**src/rtl/bs_fixed_pkg.sv**
```systemverilog
// Shared Q6.10 fixed-point definitions for the sqrt table reader and writer.
// Also holds the rounding step that turns a floor root and remainder into a nearest-integer root.
package bs_fixed_pkg;

  typedef logic signed [15:0] q6_10_t;

  localparam int Q_FRAC          = 10;
  localparam int Q_ONE           = 1024;
  localparam int SQRT_STEP_SHIFT = 5;
  localparam int SQRT_DEPTH      = 513;
  localparam int SQRT_ADDR_W     = 10;
  localparam int SQRT_RAD_W      = SQRT_ADDR_W + SQRT_STEP_SHIFT + Q_FRAC;
  localparam int SQRT_ROOT_W     = 13;

  typedef enum logic [2:0] {
    ST_IDLE  = 3'd0,
    ST_LOAD  = 3'd1,
    ST_ITER  = 3'd2,
    ST_ROUND = 3'd3,
    ST_WRITE = 3'd4,
    ST_DONE  = 3'd5
  } stw_state_e;

  // sqrt(R) >= q + 0.5 exactly when R - q*q > q, so the remainder decides the round-up.
  function automatic q6_10_t round_root(input logic [SQRT_ROOT_W-1:0] q, input logic [15:0] r);
    logic [15:0] q_ext;
    q_ext = {3'b000, q};
    if (r > q_ext) begin
      round_root = q6_10_t'(q_ext + 16'd1);
    end else begin
      round_root = q6_10_t'(q_ext);
    end
  endfunction

endpackage

```
**src/rtl/isqrt_seq.sv**
```systemverilog
// Bit-serial restoring integer square root: 25-bit radicand, 13-bit floor root.
// One root bit per step, MSB first; last flags the 13th (final) step.
module isqrt_seq
  import bs_fixed_pkg::*;
(
  input  logic                   clk,
  input  logic                   rst_n,
  input  logic                   load,
  input  logic [SQRT_RAD_W-1:0]  radicand,
  input  logic                   step,
  output logic                   last,
  output logic [SQRT_ROOT_W-1:0] root,
  output logic [15:0]            rem
);

  logic [25:0]            rad_q, rad_d;
  logic [SQRT_ROOT_W-1:0] root_q, root_d;
  logic [15:0]            rem_q, rem_d;
  logic [3:0]             cnt_q, cnt_d;
  logic [15:0]            partial_s, trial_s, diff_s;
  logic                   fits_s;

  // Bring down the next radicand bit pair and try the trial subtrahend 4q+1.
  always_comb begin
    partial_s = {rem_q[13:0], rad_q[25:24]};
    trial_s   = {1'b0, root_q, 2'b01};
    diff_s    = partial_s - trial_s;
    fits_s    = (partial_s >= trial_s);
    rad_d     = rad_q;
    root_d    = root_q;
    rem_d     = rem_q;
    cnt_d     = cnt_q;
    if (load) begin
      rad_d  = {1'b0, radicand};
      root_d = {SQRT_ROOT_W{1'b0}};
      rem_d  = 16'd0;
      cnt_d  = 4'd12;
    end else if (step) begin
      rad_d = {rad_q[23:0], 2'b00};
      if (fits_s) begin
        rem_d  = diff_s;
        root_d = {root_q[SQRT_ROOT_W-2:0], 1'b1};
      end else begin
        rem_d  = partial_s;
        root_d = {root_q[SQRT_ROOT_W-2:0], 1'b0};
      end
      if (cnt_q != 4'd0) begin
        cnt_d = cnt_q - 4'd1;
      end else begin
        cnt_d = cnt_q;
      end
    end else begin
      rad_d = rad_q;
    end
  end

  // Recurrence state registers.
  always_ff @(posedge clk or negedge rst_n) begin
    if (!rst_n) begin
      rad_q  <= 26'd0;
      root_q <= {SQRT_ROOT_W{1'b0}};
      rem_q  <= 16'd0;
      cnt_q  <= 4'd0;
    end else begin
      rad_q  <= rad_d;
      root_q <= root_d;
      rem_q  <= rem_d;
      cnt_q  <= cnt_d;
    end
  end

  assign last = (cnt_q == 4'd0);
  assign root = root_q;
  assign rem  = rem_q;

endmodule

```
**src/rtl/sqrt_table_writer.sv**
```systemverilog
// Fills the Q6.10 sqrt lookup memory: one rounded sqrt(a*32/1024) write per address.
// Entries are produced in ascending order over a valid/ready write port that may stall.
module sqrt_table_writer
  import bs_fixed_pkg::*;
(
  input  logic                   clk,
  input  logic                   rst_n,
  input  logic                   start,
  output logic                   busy,
  output logic                   done,
  output logic                   wr_valid,
  input  logic                   wr_ready,
  output logic [SQRT_ADDR_W-1:0] wr_addr,
  output logic [15:0]            wr_data
);

  localparam logic [SQRT_ADDR_W-1:0] LAST_ADDR = SQRT_ADDR_W'(SQRT_DEPTH - 1);

  stw_state_e             state_q, state_d;
  logic [SQRT_ADDR_W-1:0] addr_q, addr_d;
  logic [SQRT_ADDR_W-1:0] wr_addr_q, wr_addr_d;
  q6_10_t                 wr_data_q, wr_data_d;
  logic                   busy_q, busy_d;
  logic                   done_q, done_d;
  logic                   wr_valid_q, wr_valid_d;

  logic                   core_last_s;
  logic [SQRT_ROOT_W-1:0] core_root_s;
  logic [15:0]            core_rem_s;

  isqrt_seq u_isqrt (
    .clk      (clk),
    .rst_n    (rst_n),
    .load     (state_q == ST_LOAD),
    .radicand ({addr_q, 15'd0}),
    .step     (state_q == ST_ITER),
    .last     (core_last_s),
    .root     (core_root_s),
    .rem      (core_rem_s)
  );

  // Next state; flag outputs are decoded from the next state so they register alongside it.
  always_comb begin
    state_d   = state_q;
    addr_d    = addr_q;
    wr_addr_d = wr_addr_q;
    wr_data_d = wr_data_q;
    case (state_q)
      ST_IDLE: begin
        if (start) begin
          state_d = ST_LOAD;
          addr_d  = {SQRT_ADDR_W{1'b0}};
        end else begin
          state_d = ST_IDLE;
        end
      end
      ST_LOAD: state_d = ST_ITER;
      ST_ITER: begin
        if (core_last_s) begin
          state_d = ST_ROUND;
        end else begin
          state_d = ST_ITER;
        end
      end
      ST_ROUND: begin
        wr_addr_d = addr_q;
        wr_data_d = round_root(core_root_s, core_rem_s);
        state_d   = ST_WRITE;
      end
      ST_WRITE: begin
        if (!wr_ready) begin
          state_d = ST_WRITE;
        end else if (addr_q == LAST_ADDR) begin
          state_d = ST_DONE;
        end else begin
          addr_d  = addr_q + {{(SQRT_ADDR_W-1){1'b0}}, 1'b1};
          state_d = ST_LOAD;
        end
      end
      ST_DONE: state_d = ST_IDLE;
      default: state_d = ST_IDLE;
    endcase
    busy_d     = (state_d != ST_IDLE) && (state_d != ST_DONE);
    done_d     = (state_d == ST_DONE);
    wr_valid_d = (state_d == ST_WRITE);
  end

  // Control state and registered outputs.
  always_ff @(posedge clk or negedge rst_n) begin
    if (!rst_n) begin
      state_q    <= ST_IDLE;
      addr_q     <= {SQRT_ADDR_W{1'b0}};
      wr_addr_q  <= {SQRT_ADDR_W{1'b0}};
      wr_data_q  <= 16'sd0;
      busy_q     <= 1'b0;
      done_q     <= 1'b0;
      wr_valid_q <= 1'b0;
    end else begin
      state_q    <= state_d;
      addr_q     <= addr_d;
      wr_addr_q  <= wr_addr_d;
      wr_data_q  <= wr_data_d;
      busy_q     <= busy_d;
      done_q     <= done_d;
      wr_valid_q <= wr_valid_d;
    end
  end

  assign busy     = busy_q;
  assign done     = done_q;
  assign wr_valid = wr_valid_q;
  assign wr_addr  = wr_addr_q;
  assign wr_data  = wr_data_q;

endmodule

```
**config.mk**
```make
export PLATFORM = asap7
export DESIGN_NAME = sqrt_table_writer
export DESIGN_NICKNAME = d
export VERILOG_FILES = /design/src/rtl/bs_fixed_pkg.sv /design/src/rtl/isqrt_seq.sv /design/src/rtl/sqrt_table_writer.sv
export SDC_FILE = /design/constraint.sdc
export NUM_CORES = 1
export LEC_CHECK = 0
export ABC_AREA = 1
export BUFFER_PORTS_ARGS = -buffer_cell BUFx2_ASAP7_75t_R
export CELL_PAD_IN_SITES_DETAIL_PLACEMENT = 0
export CELL_PAD_IN_SITES_GLOBAL_PLACEMENT = 1
export CORE_MARGIN = 3
export CORE_UTILIZATION = 45
export CORNER = BC
export DETAILED_ROUTE_END_ITERATION = 8
export PLACE_DENSITY_LB_ADDON = 0.05
export SLEW_MARGIN = 20
export SYNTH_ARGS = -nofsm -noshare
export SYNTH_HDL_FRONTEND = slang
export SYNTH_SLANG_ARGS = --single-unit
export TNS_END_PERCENT = 50
```
**constraint.sdc**
```tcl
# times in ps, capacitances in fF
create_clock -name clk -period 210 [get_ports clk]
set_clock_uncertainty 5 [all_clocks]
set_input_delay 10.5 -clock clk [delete_from_list [all_inputs] [get_ports clk]]
set_output_delay 10.5 -clock clk [all_outputs]
set_load 1 [all_outputs]
```
; ---- Yosys cells after proc, flatten, opt, wreduce, memory -nomap -nowiden
; Index checks and enable logic that the tools add are counted.
[word_totals]
output_inout_bits = 29
ff_bits = 101
word_cells = 59
in_bits = 4
[op_classes]
eq_ne = 11
n_addsub = 4
mux = 21
n_reduce_logical = 10
magnitude_cmp = 2
[ops]
columns = operator, count
row1 = $mux W26, 2
row2 = $mux W16, 3
row3 = $mux W10, 3
row4 = $mux W13, 2
row5 = $pmux W10 S2, 1
row6 = $ge A16 B15 Y1, 1
row7 = $gt A16 B13 Y1, 1
row8 = $sub A16 B15 Y16, 1
row9 = $pmux W3 S5, 1
row10 = $add A13 B1 Y14 const B, 1
row11 = $mux W14, 1
row12 = $mux W4, 3
row13 = $add A10 B1 Y10 const B, 1
row14 = $eq A10 B10 Y1 const B, 1
row15 = $eq A3 B3 Y1 const B, 3
row16 = $eq A3 B2 Y1 const B, 2
row17 = $mux W3, 2
row18 = $ne A2 B2 Y1 const B, 3
row19 = $reduce_bool A2 Y1, 3
row20 = $logic_not A4 Y1, 1
row21 = $reduce_and A4 Y1, 1
row22 = $reduce_bool A4 Y1, 1
row23 = $sub A4 B1 Y4 const B, 1
row24 = $eq A3 B1 Y1 const B, 1
row25 = other kinds (6), 8

; ---- Longest topological paths before layout
; Gate-level depths: netlist (run 1).
[depth]
word_depth = 6
ltp_mapped = 12
mapped_depth_nobuf = 10

; ---- Modules after synthesis
; A second synthesis (run 1) with hierarchy kept.
[hier_totals]
hier_cells = 818
hier_area_um2 = 104.961
[by_module_without_submodules]
columns = mod, n_inst, seq_area_each_um2, cells_per_inst, area_each_um2
row1 = isqrt_seq, 1, 22.366, 483, 63.467
row2 = sqrt_table_writer, 1, 15.163, 335, 41.495

; ---- Worst setup path before layout (run 1)
; Ideal clock, no wire load.
[synth_timing]
kind = reg2reg
startpoint = register u_isqrt.root_q[6], in the netlist u_isqrt.root[6]
endpoint = register u_isqrt.rem_q[13], in the netlist u_isqrt.rem[13]
slack_ps = -25.4
stages_incl_launch_ff = 12
required_ps = 189.8
setup_ps = 15.2
arrival_ps = 215.2
period_less_slack_ps = 235.4
n_path_buf = 1
cell_sequence = DFFASRHQNx1 > XOR2x2 > NOR2x1 > AND2x2 > INVx2 > NOR2x1 > NAND2x1 > NAND2x1 > BUFx3 > NAND2x1 > NOR2x1 > OAI21x1
[synth_between]
elab_chain_cells = 4
elab_cells_between_ends = 5
classes_between = add/sub (1) / order compare (1) / mux (3)
[synth_rtl]
columns = element, line
row1 = "start, declared", isqrt_seq.sv:17  ; logic [SQRT_ROOT_W-1:0] root_q, root_d;
row2 = "start signal, assigned", isqrt_seq.sv:61  ; root_q <= {SQRT_ROOT_W{1'b0}};
row3 = "start signal, assigned", isqrt_seq.sv:66  ; root_q <= root_d;
row4 = $sub A16 B15 Y16 or $ge A16 B15 Y1 (tied branches), "isqrt_seq.sv:27, isqrt_seq.sv:28"
row5 = $mux W16 *, isqrt_seq.sv:40  ; if (fits_s) begin
row6 = $mux W16 *, isqrt_seq.sv:38  ; end else if (step) begin
row7 = $mux W16 *, isqrt_seq.sv:33  ; if (load) begin
row8 = "end signal, assigned", isqrt_seq.sv:67  ; rem_q <= rem_d;
row9 = "end, declared", isqrt_seq.sv:18  ; logic [15:0] rem_q, rem_d;
; Every way passes the cells marked *; elsewhere a longest branch is shown, timed or not. The select of a mux whose other input is x is not followed.
; A chain may end at the register's enable or synchronous reset.

; ---- Worst setup path after layout (run 1)
[layout_timing]
startpoint = register u_isqrt.rem_q[1], in the netlist u_isqrt.rem[1]
endpoint = register u_isqrt.rem_q[8], in the netlist u_isqrt.rem[8]
[layout_between]
elab_chain_cells = 4
elab_cells_between_ends = 5
classes_between = add/sub (1) / order compare (1) / mux (3)
[layout_rtl]
columns = element, line
row1 = $sub A16 B15 Y16 or $ge A16 B15 Y1 (tied branches), "isqrt_seq.sv:27, isqrt_seq.sv:28"
row2 = $mux W16 *, isqrt_seq.sv:40
row3 = $mux W16 *, isqrt_seq.sv:38
row4 = $mux W16 *, isqrt_seq.sv:33
; Marks and branches as above.

==> results.toml, run 1 <==
[clock_network]
htreeDepth = 3
cts-root-buf = "BUFx4"
numClockSinks = 84
clkTransAtPathRegs_ps = 24
insertion_delay_ps = 50
cts_buffers = 9
cts_buffer_depth = 2
cts_tree = "done"

[layout]
synthToLayoutAreaGrowth_pct = 28.2
drive_gt1_share_pct = 32.7
diodes = 0
layout.nets = 903
fillers = 1000

[route]
dr_wl_m3_mm = 1.07
drc = 0
wl_m2_um = 634
viasPerCell = 6.04
drtIter0Drc = 87
wl_m4_um = 96
routed_wl_mm = 1.84
wl_per_cell_um = 1.84
via_count = 6046
drtAntennaViolNets = 0
drt_first_pass_iters = 4

[pwr]
power.leakage_nw = 61.0
combPwrFrac_pct = 75.6
clkPwrFrac_pct = 7.1
powerDensity_mw_per_mm2 = 50200
power.internal_w = 0.00293
p_sw_share_pct = 45.8
pwr-share-seq_pct = 17.3
power.switching_w = 0.00248
peakVddDrop_mv = 15.8

[yosys]
synth_top_area_share_pct = 37.9
avgSynthCellArea_um2 = 0.129
synthArstFlopShare_pct = 100
yosys-top-cells-area = "DFFASRHQNx1 38%, OAI21x1 9.0%, NAND2x1 8.6%"
ys_warn_count = 1
synth_area_um2 = 84.1
ys_seq_area_share_pct = 37.9
synth_top_area_cell = "DFFASRHQNx1"
ys_ff_latch = 84
synthDistinctLibCells = 32
netlist_instances = 650
synth_ff_type = "DFFASRHQNx1"

[worst_setup_path]
cp_common_cell = "OAI21x1"
critical_path.cell_chain = "BUFx3 -> XOR2x2 -> NOR2x1 -> AOI21x1 -> OAI21x1 -> NAND2x1 -> NAND2x2 -> BUFx6f -> AO21x1 -> OAI21x1"
critPathMaxStageDelay_ps = 49
arrival_ps = 256
crit_fanout = 7
critPathLaunchType = "flop"
crit_family = "flip-flops"
crit_path_end_kind = "flop"
crit_buf_inv = 2
cp_slowest_cell = "DFFASRHQNx1"
required_ps = 240
critical_path_class = "reg -> reg"

[global_route]
gr-total-overflow = 0
grt_use_total_pct = 5.87
grt_pass1_wl_mm = 2.95
grt_pass1_vias = 6010
grt_max_degree = 37

[timing]
max_freq_mhz = 4430
hold_ws_ps = 2.78
layout_setup_ws_ps = -15.9
finalCritPeriodShare_pct = 108
grt_setup_unrepaired = "true"
final-max-slew-violation-count = 0
slew_headroom_pct = 65.0
setup_viol = 30
worstMarginPinSlew_ps = 112
tns_ps = -341
fin_crit_ps = 226
hold_viol_final = 0

[floorplanning]
io_pins = 33
core_um2 = 180
fp-row-count = 49
dieHeight_um = 19.7
dieArea_um2 = 387
initial_core_util_pct = 46.7
die_w_um = 19.7

[place]
dp_hpwl_mm = 1.47
gp_congestion = 0.551
numPortBuffers = 30

[min_path]
hold_class = "in -> reg"

[run_status]
status = "finished with violations"
violations = "negative setup slack"

[flow_run]
max-cap-violations = 0
## registers in the layout (all words and copies together) (netlist names)
register,cells
u_isqrt.root,13
addr_q,10
wr_data,14
u_isqrt.cnt_q,4
busy,1
wr_addr,10
u_isqrt.rad_q,11
u_isqrt.rem,16
done,1
wr_valid,1
state_q,3
## routing by layer
layer | vias to the layer above | share of wire, % | GRT usage (%)
M1 | 2467 | - | -
M2 | 3348 | 34 | 11.1
M3 | 193 | 58 | 14.3
M4 | 38 | 5.2 | 1.33
M5 | 0 | 1.8 | 1.22
M6 | 0 | 0 | 0
M7 | - | 0 | 0
## cells in the final DEF, fill, tap and decap left out, types with 2 or more instances in the layout
cell	count
INVx2	7
TIELOx1	2
TIEHIx1	84
BUFx2	35
XNOR2x2	9
OR4x1	3
AO21x1	46
NOR2x1	54
INVx1	100
AOI21x1	35
AND2x4	4
AND2x2	13
BUFx3	137
BUFx4	9
AO22x1	14
NAND2x2	2
AOI211x1	2
INVx3	3
INVx4	2
BUFx6f	12
AND3x1	17
NAND2x1	81
DFFASRHQNx1	84
NOR3x1	6
OAI21x1	65
OR3x1	2
NAND3x1	7
XOR2x2	24
AND4x1	3
NOR2x2	9
CKINVDCx5p33	2
OA21x2	18
OR2x2	4
## per-stage QoR
step | total power, W | std cells | instance area (um^2) | util (%) | worst slack [ps]
global placement | 0.00480 | 961 | 103 | 57.2 | -16.0
floorplan | 0.00382 | 734 | 88.5 | - | -24.6
global route | 0.00563 | 1001 | 108 | 59.9 | -22.5
CTS | 0.00539 | 998 | 107 | 59.6 | -15.3
detailed placement | 0.00483 | 961 | 103 | 57.2 | -19.9
finish | 0.00541 | 1001 | 108 | 59.9 | -15.9
## area by class of cell
| cell class | instances | area [um^2] | share of cell area, % |
|---|---|---|---|
| Tap cell | 98 | 2.86 | 2.65 |
| Inverter | 109 | 4.96 | 4.60 |
| Clock inverter | 6 | 0.962 | 0.893 |
| Sequential cell | 84 | 31.8 | 29.5 |
| Timing Repair Buffer | 185 | 16.7 | 15.5 |
| Clock buffer | 10 | 1.09 | 1.01 |
| Multi-Input combinational cell | 423 | 45.6 | 42.3 |
| Tie cell | 86 | 3.76 | 3.49 |
## worst reg2reg max path: stages (launching register included)
cell and delay (ps):
DFFASRHQNx1 49, BUFx3 19, XOR2x2 26, NOR2x1 11, AOI21x1 12, OAI21x1 11, NAND2x1 15, NAND2x2 18
BUFx6f 21, AO21x1 17, OAI21x1 9
## what timing repair did
item | in CTS | in global routing
resized for setup | 15 | 8
hold buffers | 5 | 0
endpoints found under the hold margin | 37 | 0
setup buffers | 16 | 3
endpoints found under the setup margin | 30 | 32
cloned | 0 | 0
pin swaps | 22 | 16
## final timing paths
kind / start / to / slack [ps] / cells past startpoint
min in group asynchronous: rst_n / wr_data[12]$_DFFE_PN0P_ / 8 / 5
setup / recovery: u_isqrt.rem[1]$_DFFE_PN0P_ / u_isqrt.rem[8]$_DFFE_PN0P_ / -16 / 10
setup reg to reg: u_isqrt.rem[1]$_DFFE_PN0P_ / u_isqrt.rem[8]$_DFFE_PN0P_ / -16 / 10
max in group asynchronous: rst_n / u_isqrt.rem[0]$_DFFE_PN0P_ / 143 / 5
hold reg to reg: u_isqrt.rad_q[23]$_DFFE_PN0P_ / u_isqrt.rad_q[25]$_DFFE_PN0P_ / 32 / 1
hold / removal: start / addr_q[5]$_DFFE_PN0P_ / 3 / 4
## power groups by stage
stage	logic (W)	registers, W	clock network (W)
2_1_floorplan	0.00288	0.000938	0
3_3_place_gp	0.00385	0.000953	0
3_5_place_dp	0.00387	0.000957	0
4_1_cts	0.00406	0.000941	0.000389
5_1_grt	0.00427	0.000951	0.000405
6_report	0.00409	0.000938	0.000384
## Yosys cell counts, types with 2 or more instances
library cell	instances
AND2x2	17
AND3x1	17
AND4x1	3
AO21x1	46
AO22x1	15
AOI211x1	2
AOI21x1	35
BUFx2	24
BUFx3	5
BUFx6f	2
DFFASRHQNx1	84
INVx1	107
INVx2	2
NAND2x1	83
NAND3x1	7
NOR2x1	62
NOR3x1	6
OA21x2	18
OAI21x1	65
OR2x2	4
OR3x1	2
OR4x1	3
XNOR2x2	9
XOR2x2	24
## kinds of logic after synthesis
logic type / Yosys count / synth area share (%)
other: 2 / 0.104
XOR/XNOR: 33 / 6.29
buffers and inverters: 141 / 8.79
adder cells (fa/ha/maj): 1 / 0.243
AO/OA/AOI/OAI: 184 / 24.1
flip-flops: 84 / 37.9
AND/OR/NAND/NOR: 205 / 22.6
Power figures use the tool's default switching activity.
==> inputs of run 2 (changes only) <==
ABC_AREA = unset   (was 1)
TNS_END_PERCENT = 20   (was 50)
==> run 2 against run 1 <==
Against the previous run:
- the run still ends with negative setup slack unresolved
- utilization is 1.8 points lower
- final cell count fell by 16%
- critical path type unchanged
- sequential power increased by 13%
- global-route usage fell by 0.48 points
- design area decreased by 12%
==> results.toml, run 2 <==
[worst_setup_path]
required_ps = 241
critical_path_class = "reg -> reg"
critPathLaunchType = "flop"
crit_path_end_kind = "flop"
crit_fanout = 4
arrival_ps = 283

[global_route]
grt_max_degree = 50
grt_pass1_wl_mm = 2.56
gr-total-overflow = 0
grt_pass1_vias = 5116
grt_use_total_pct = 5.40

[yosys]
synthDistinctLibCells = 38
ys_ff_latch = 84
netlist_instances = 525
avgSynthCellArea_um2 = 0.144
synth_top_area_cell = "DFFASRHQNx1"
synth_area_um2 = 75.5
synthArstFlopShare_pct = 100
ys_warn_count = 1
yosys-top-cells-area = "DFFASRHQNx1 42%, AO21x1 5.6%, AND2x2 4.6%"
ys_top_cells_by_count = "84 x DFFASRHQNx1, 71 x INVx1, 48 x AO21x1"
synth_ff_type = "DFFASRHQNx1"
synth_top_area_share_pct = 42.2
synth.most_common_cell = "DFFASRHQNx1"
ys_seq_area_share_pct = 42.2

[run_status]
violations = "negative setup slack"
status = "finished with violations"

[layout]
final_cell_mix = "102 x BUFx3, 84 x DFFASRHQNx1, 84 x TIEHIx1"
multiInputGateArea_um2 = 38.3
synthToLayoutAreaGrowth_pct = 26.0
fillers = 915
largest_reg_flops = 16
layout_commonest_cell = "BUFx3"
postLayoutCellArea_um2 = 95.1
layout.nets = 744
ff_latch_area_um2 = 31.8
diodes = 0
drive_gt1_share_pct = 39.4

[route]
wl_m4_um = 115
drtIter0Drc = 133
drc = 0
drtAntennaViolNets = 0
viasPerCell = 6.52
routed_wl_mm = 1.60
wl_m2_um = 671
via_count = 5464
wl_per_cell_um = 1.91
drt_first_pass_iters = 3
dr_wl_m3_um = 779
top_layer_used = "M5"

[timing]
fin_crit_ps = 252
setup_viol = 34
finalCritPeriodShare_pct = 120
worstMarginPinSlew_ps = 86.4
max_freq_mhz = 3970
slew_headroom_pct = 73.0
grt_setup_unrepaired = "true"
hold_ws_ps = 4.30
final-max-slew-violation-count = 0
hold_viol_final = 0
layout_setup_ws_ps = -41.9
tns_ps = -1026

[floorplanning]
fp-row-count = 47
dieHeight_um = 19.0
dieArea_um2 = 359
initial_core_util_pct = 46.1
core_um2 = 164
io_pins = 33
die_w_um = 19.0

[place]
numPortBuffers = 30
dp_hpwl_mm = 1.20
gp_congestion = 0.556
place_area_um2 = 91.0

[pwr]
powerDensity_mw_per_mm2 = 52600
peakVddDrop_mv = 14.8
power.leakage_nw = 53.4

[clock_network]
cts_buffer_depth = 2
clkTransAtPathRegs_ps = 21
numClockSinks = 84
insertion_delay_ps = 49
cts-root-buf = "BUFx4"
htreeDepth = 3
cts_buffers = 9
cts_tree = "done"

[flow_run]
max-cap-violations = 0

[min_path]
hold_class = "in -> async"
==> run 2: cell count changes in the layout (fill, tap and decap cells not counted), moves of 12 or more <==
cell,before,now
NOR2x1,54,11
NAND2x1,81,31
XOR2x2,24,6
AOI21x1,35,8
XNOR2x1,0,12
AO32x1,0,17
INVx1,100,69
AND2x2,13,32
OR3x1,2,15
OAI21x1,65,5
XNOR2x2,9,21
BUFx3,137,102
==> run 2: cells by family after synthesis <==
| group | share of synthesized area (%) |
|---|---|
| and+or+nand+nor | 18.4 |
| adders and majority gates | 0.618 |
| DFF | 42.2 |
| AOI/OAI and AO/OA | 21.7 |
| buffers and inverters | 8.04 |
| other | 0.116 |
| xor gates and xnor gates | 8.98 |
==> run 2: worst max-delay path, cell delays in order, from the launching register on <==
cell         delay [ps]
DFFASRHQNx1          56
INVx2                14
FAx1                 17
MAJx2                26
OA211x2              24
OR3x1                22
OA21x2               19
XNOR2x2              23
AO21x1               14
AO32x1               17
==> run 2: worst paths after layout <==
path | cells after the start | end | slack [ps] | startpoint
min | 5 | u_isqrt.rem[9]$_DFFE_PN0P_ | 4 | rst_n
max | 9 | u_isqrt.rem[13]$_DFFE_PN0P_ | -42 | u_isqrt.root[0]$_DFFE_PN0P_
min reg2reg | 1 | u_isqrt.rad_q[15]$_DFFE_PN0P_ | 34 | u_isqrt.rad_q[15]$_DFFE_PN0P_
max reg2reg | 9 | u_isqrt.rem[13]$_DFFE_PN0P_ | -42 | u_isqrt.root[0]$_DFFE_PN0P_
min in group clk | 5 | addr_q[6]$_DFFE_PN0P_ | 11 | start
max in group asynchronous | 5 | u_isqrt.rad_q[22]$_DFFE_PN0P_ | 163 | rst_n
==> run 2: repair_timing <==
action | 4_1_cts | 5_1_grt
pin swaps | 36 | 16
hold buffers | 7 | 0
endpoints found under the setup margin | 35 | 43
resized for setup | 11 | 12
cloned | 1 | 0
setup buffers | 6 | 2
endpoints found under the hold margin | 22 | 0
==> run 2: power breakdown <==
group	leakage (nW)	total, W	switching, W	internal, W
clock network	1.40	0.000405	0.000229	0.000176
logic	42.7	0.00354	0.00153	0.00201
registers	9.25	0.00106	0.000173	0.000885
==> run 2: metrics by stage <==
step	cells	setup slack (ps)	util, %	total power [W]
after global placement	806	-35.1	55.5	0.00439
after detailed placement	806	-37.4	55.5	0.00442
after floorplan	609	-38.3	-	0.00367
after CTS	836	-40.4	57.6	0.00492
final	838	-41.9	58.1	0.00500
after global routing	838	-48.0	58.1	0.00519
==> run 2: metal layers <==
layer / track usage [%] / up-vias
M1: - / 2084
M6: 0 / 0
M2: 12.7 / 3103
M3: 10.8 / 248
M7: 0 / -
M4: 1.32 / 29
M5: 1.29 / 0
==> run 2: area by class of cell <==
class                           count  share of cell area (%)
Clock buffer                       12                    1.47
Timing Repair Buffer              151                    14.3
Tap cell                           94                    2.88
Inverter                           71                    3.30
Sequential cell                    84                    33.5
Multi-Input combinational cell    336                    40.2
Tie cell                           86                    3.95
Clock inverter                      4                   0.399
==> inputs of run 3 (changes only) <==
SKIP_CTS_REPAIR_TIMING = 1   (was unset)
==> run 3 against run 2 <==
Against the previous run:
- the run still ends with negative setup slack unresolved
- maximum frequency shrank 0.30%
- sequential share of layout area is 0.38 points higher
- wire length is 0.25% lower
- sequential power about the same
- setup slack lost 0.76 ps
- global-route usage shrank 0.11 points
- combinational power is 3% lower
- clock power about the same
- die area unchanged
- final cell count shrank 0.84%
==> results.toml, run 3 (synthesized netlist as in run 2, its figures left out) <==
[worst_setup_path]
cp_slowest_cell = "DFFASRHQNx1"
crit_path_end_kind = "flop"
required_ps = 241
critical_path.cell_chain = "INVx2 -> FAx1 -> MAJx2 -> OA211x2 -> OR3x1 -> OA21x2 -> XNOR2x2 -> AO21x1 -> AO32x1"
critical_path_class = "reg -> reg"
critPathMaxStageDelay_ps = 56
worst-path-stages = 9
arrival_ps = 283
worstRegToRegCells = 9
crit_buf_inv = 1
crit_fanout = 4
critPathLaunchType = "flop"
crit_family = "compound AO/OA/AOI/OAI gates"

[pwr]
powerDensity_mw_per_mm2 = 52100
power_w = 0.00490
pwr-share-seq_pct = 21.7
peakVddDrop_mv = 14.0
p_sw_share_pct = 38.8
clkPwrFrac_pct = 8.2
power.leakage_nw = 52.2
combPwrFrac_pct = 70.1
power.internal_w = 0.00300
power.switching_w = 0.00190

[timing]
slew_headroom_pct = 73.0
finalCritPeriodShare_pct = 120
fin_crit_ps = 253
worstMarginPinSlew_ps = 86.5
tns_ps = -1069
final-max-slew-violation-count = 0
grt_setup_unrepaired = "true"
layout_setup_ws_ps = -42.7
max_freq_mhz = 3960
setup_viol = 35
hold_viol_final = 0

[route]
drtAntennaViolNets = 0
drt_first_pass_iters = 3
viasPerCell = 6.49
drc = 0
drtIter0Drc = 99
wl_per_cell_um = 1.92
routed_wl_mm = 1.59
via_count = 5395

[place]
dp_hpwl_mm = 1.20
dpl_worst_slack_ps = -37.4
gp_congestion = 0.556
numPortBuffers = 30

[global_route]
grt_pass1_wl_mm = 2.51
grt_pass1_vias = 5006
grt_use_total_pct = 5.29
grt_max_degree = 50
gr-total-overflow = 0

[layout]
layout_commonest_cell = "BUFx3"
final_cell_mix = "96 x BUFx3, 84 x DFFASRHQNx1, 84 x TIEHIx1"
diodes = 0
final_util_pct = 57.4
synthToLayoutAreaGrowth_pct = 24.6
largest_reg_flops = 16
layout.nets = 737
drive_gt1_share_pct = 38.1

[floorplanning]
initial_core_util_pct = 46.1
dieHeight_um = 19.0
core_um2 = 164
io_pins = 33
dieArea_um2 = 359
die_w_um = 19.0
fp-row-count = 47

[clock_network]
cts_tree = "done"
insertion_delay_ps = 49
numClockSinks = 84
clkTransAtPathRegs_ps = 20
cts_buffers = 9
cts-root-buf = "BUFx4"
htreeDepth = 3
cts_buffer_depth = 2

[run_status]
status = "finished with violations"
violations = "negative setup slack"

[min_path]
hold_class = "in -> async"

[flow_run]
max-cap-violations = 0
[run 3: path summary, 6_finish.rpt]
check,start,to,slack (ps)
max,u_isqrt.root[0]$_DFFE_PN0P_,u_isqrt.rem[13]$_DFFE_PN0P_,-43
min,rst_n,wr_data[6]$_DFFE_PN0P_,4
max reg2reg,u_isqrt.root[0]$_DFFE_PN0P_,u_isqrt.rem[13]$_DFFE_PN0P_,-43
min reg2reg,u_isqrt.rad_q[15]$_DFFE_PN0P_,u_isqrt.rad_q[15]$_DFFE_PN0P_,34
max in group asynchronous,rst_n,u_isqrt.rad_q[23]$_DFFE_PN0P_,164
min in group clk,start,addr_q[6]$_DFFE_PN0P_,12
[run 3: tightest hold or removal path: stages]
cell	delay, ps
BUFx2	10
BUFx2	11
BUFx2	11
BUFx2	15
BUFx6f	23
[run 3: stage by stage]
stage	std cells	instance area, um^2	hold WS (ps)
3_3_place_gp	806	91.0	14.1
6_report	831	94.1	4.17
4_1_cts	822	92.7	-39.5
5_1_grt	831	94.1	5.62
3_5_place_dp	806	91.0	14.7
2_1_floorplan	609	79.4	-11.4
[run 3: layer usage]
| metal | vias up | GRT usage [%] | routed length [um] |
|---|---|---|---|
| M1 | 2069 | - | - |
| M2 | 3067 | 12.4 | 672 |
| M3 | 228 | 10.6 | 772 |
| M4 | 31 | 1.32 | 117 |
| M5 | 0 | 1.27 | 30 |
| M6 | 0 | 0 | 0 |
| M7 | - | 0 | 0 |
[run 3: area by class of cell]
cell class	count	area [um^2]
fillers	925	69.7
multi-input cells	336	37.9
flip-flops and latches	84	31.8
repair buffers	144	12.9
tie cells	86	3.76
inverters	71	3.12
well taps	94	2.74
clock buffers	12	1.40
clock inverters	4	0.379
[run 3: power groups by stage]
| stage | Sequential, W | Clock, W | Combinational, W |
|---|---|---|---|
| after detailed placement | 0.00108 | 0 | 0.00334 |
| after global routing | 0.00108 | 0.000428 | 0.00358 |
| final | 0.00106 | 0.000403 | 0.00343 |
| after CTS | 0.00106 | 0.000411 | 0.00335 |
| after floorplan | 0.00107 | 0 | 0.00260 |
| after global placement | 0.00107 | 0 | 0.00332 |
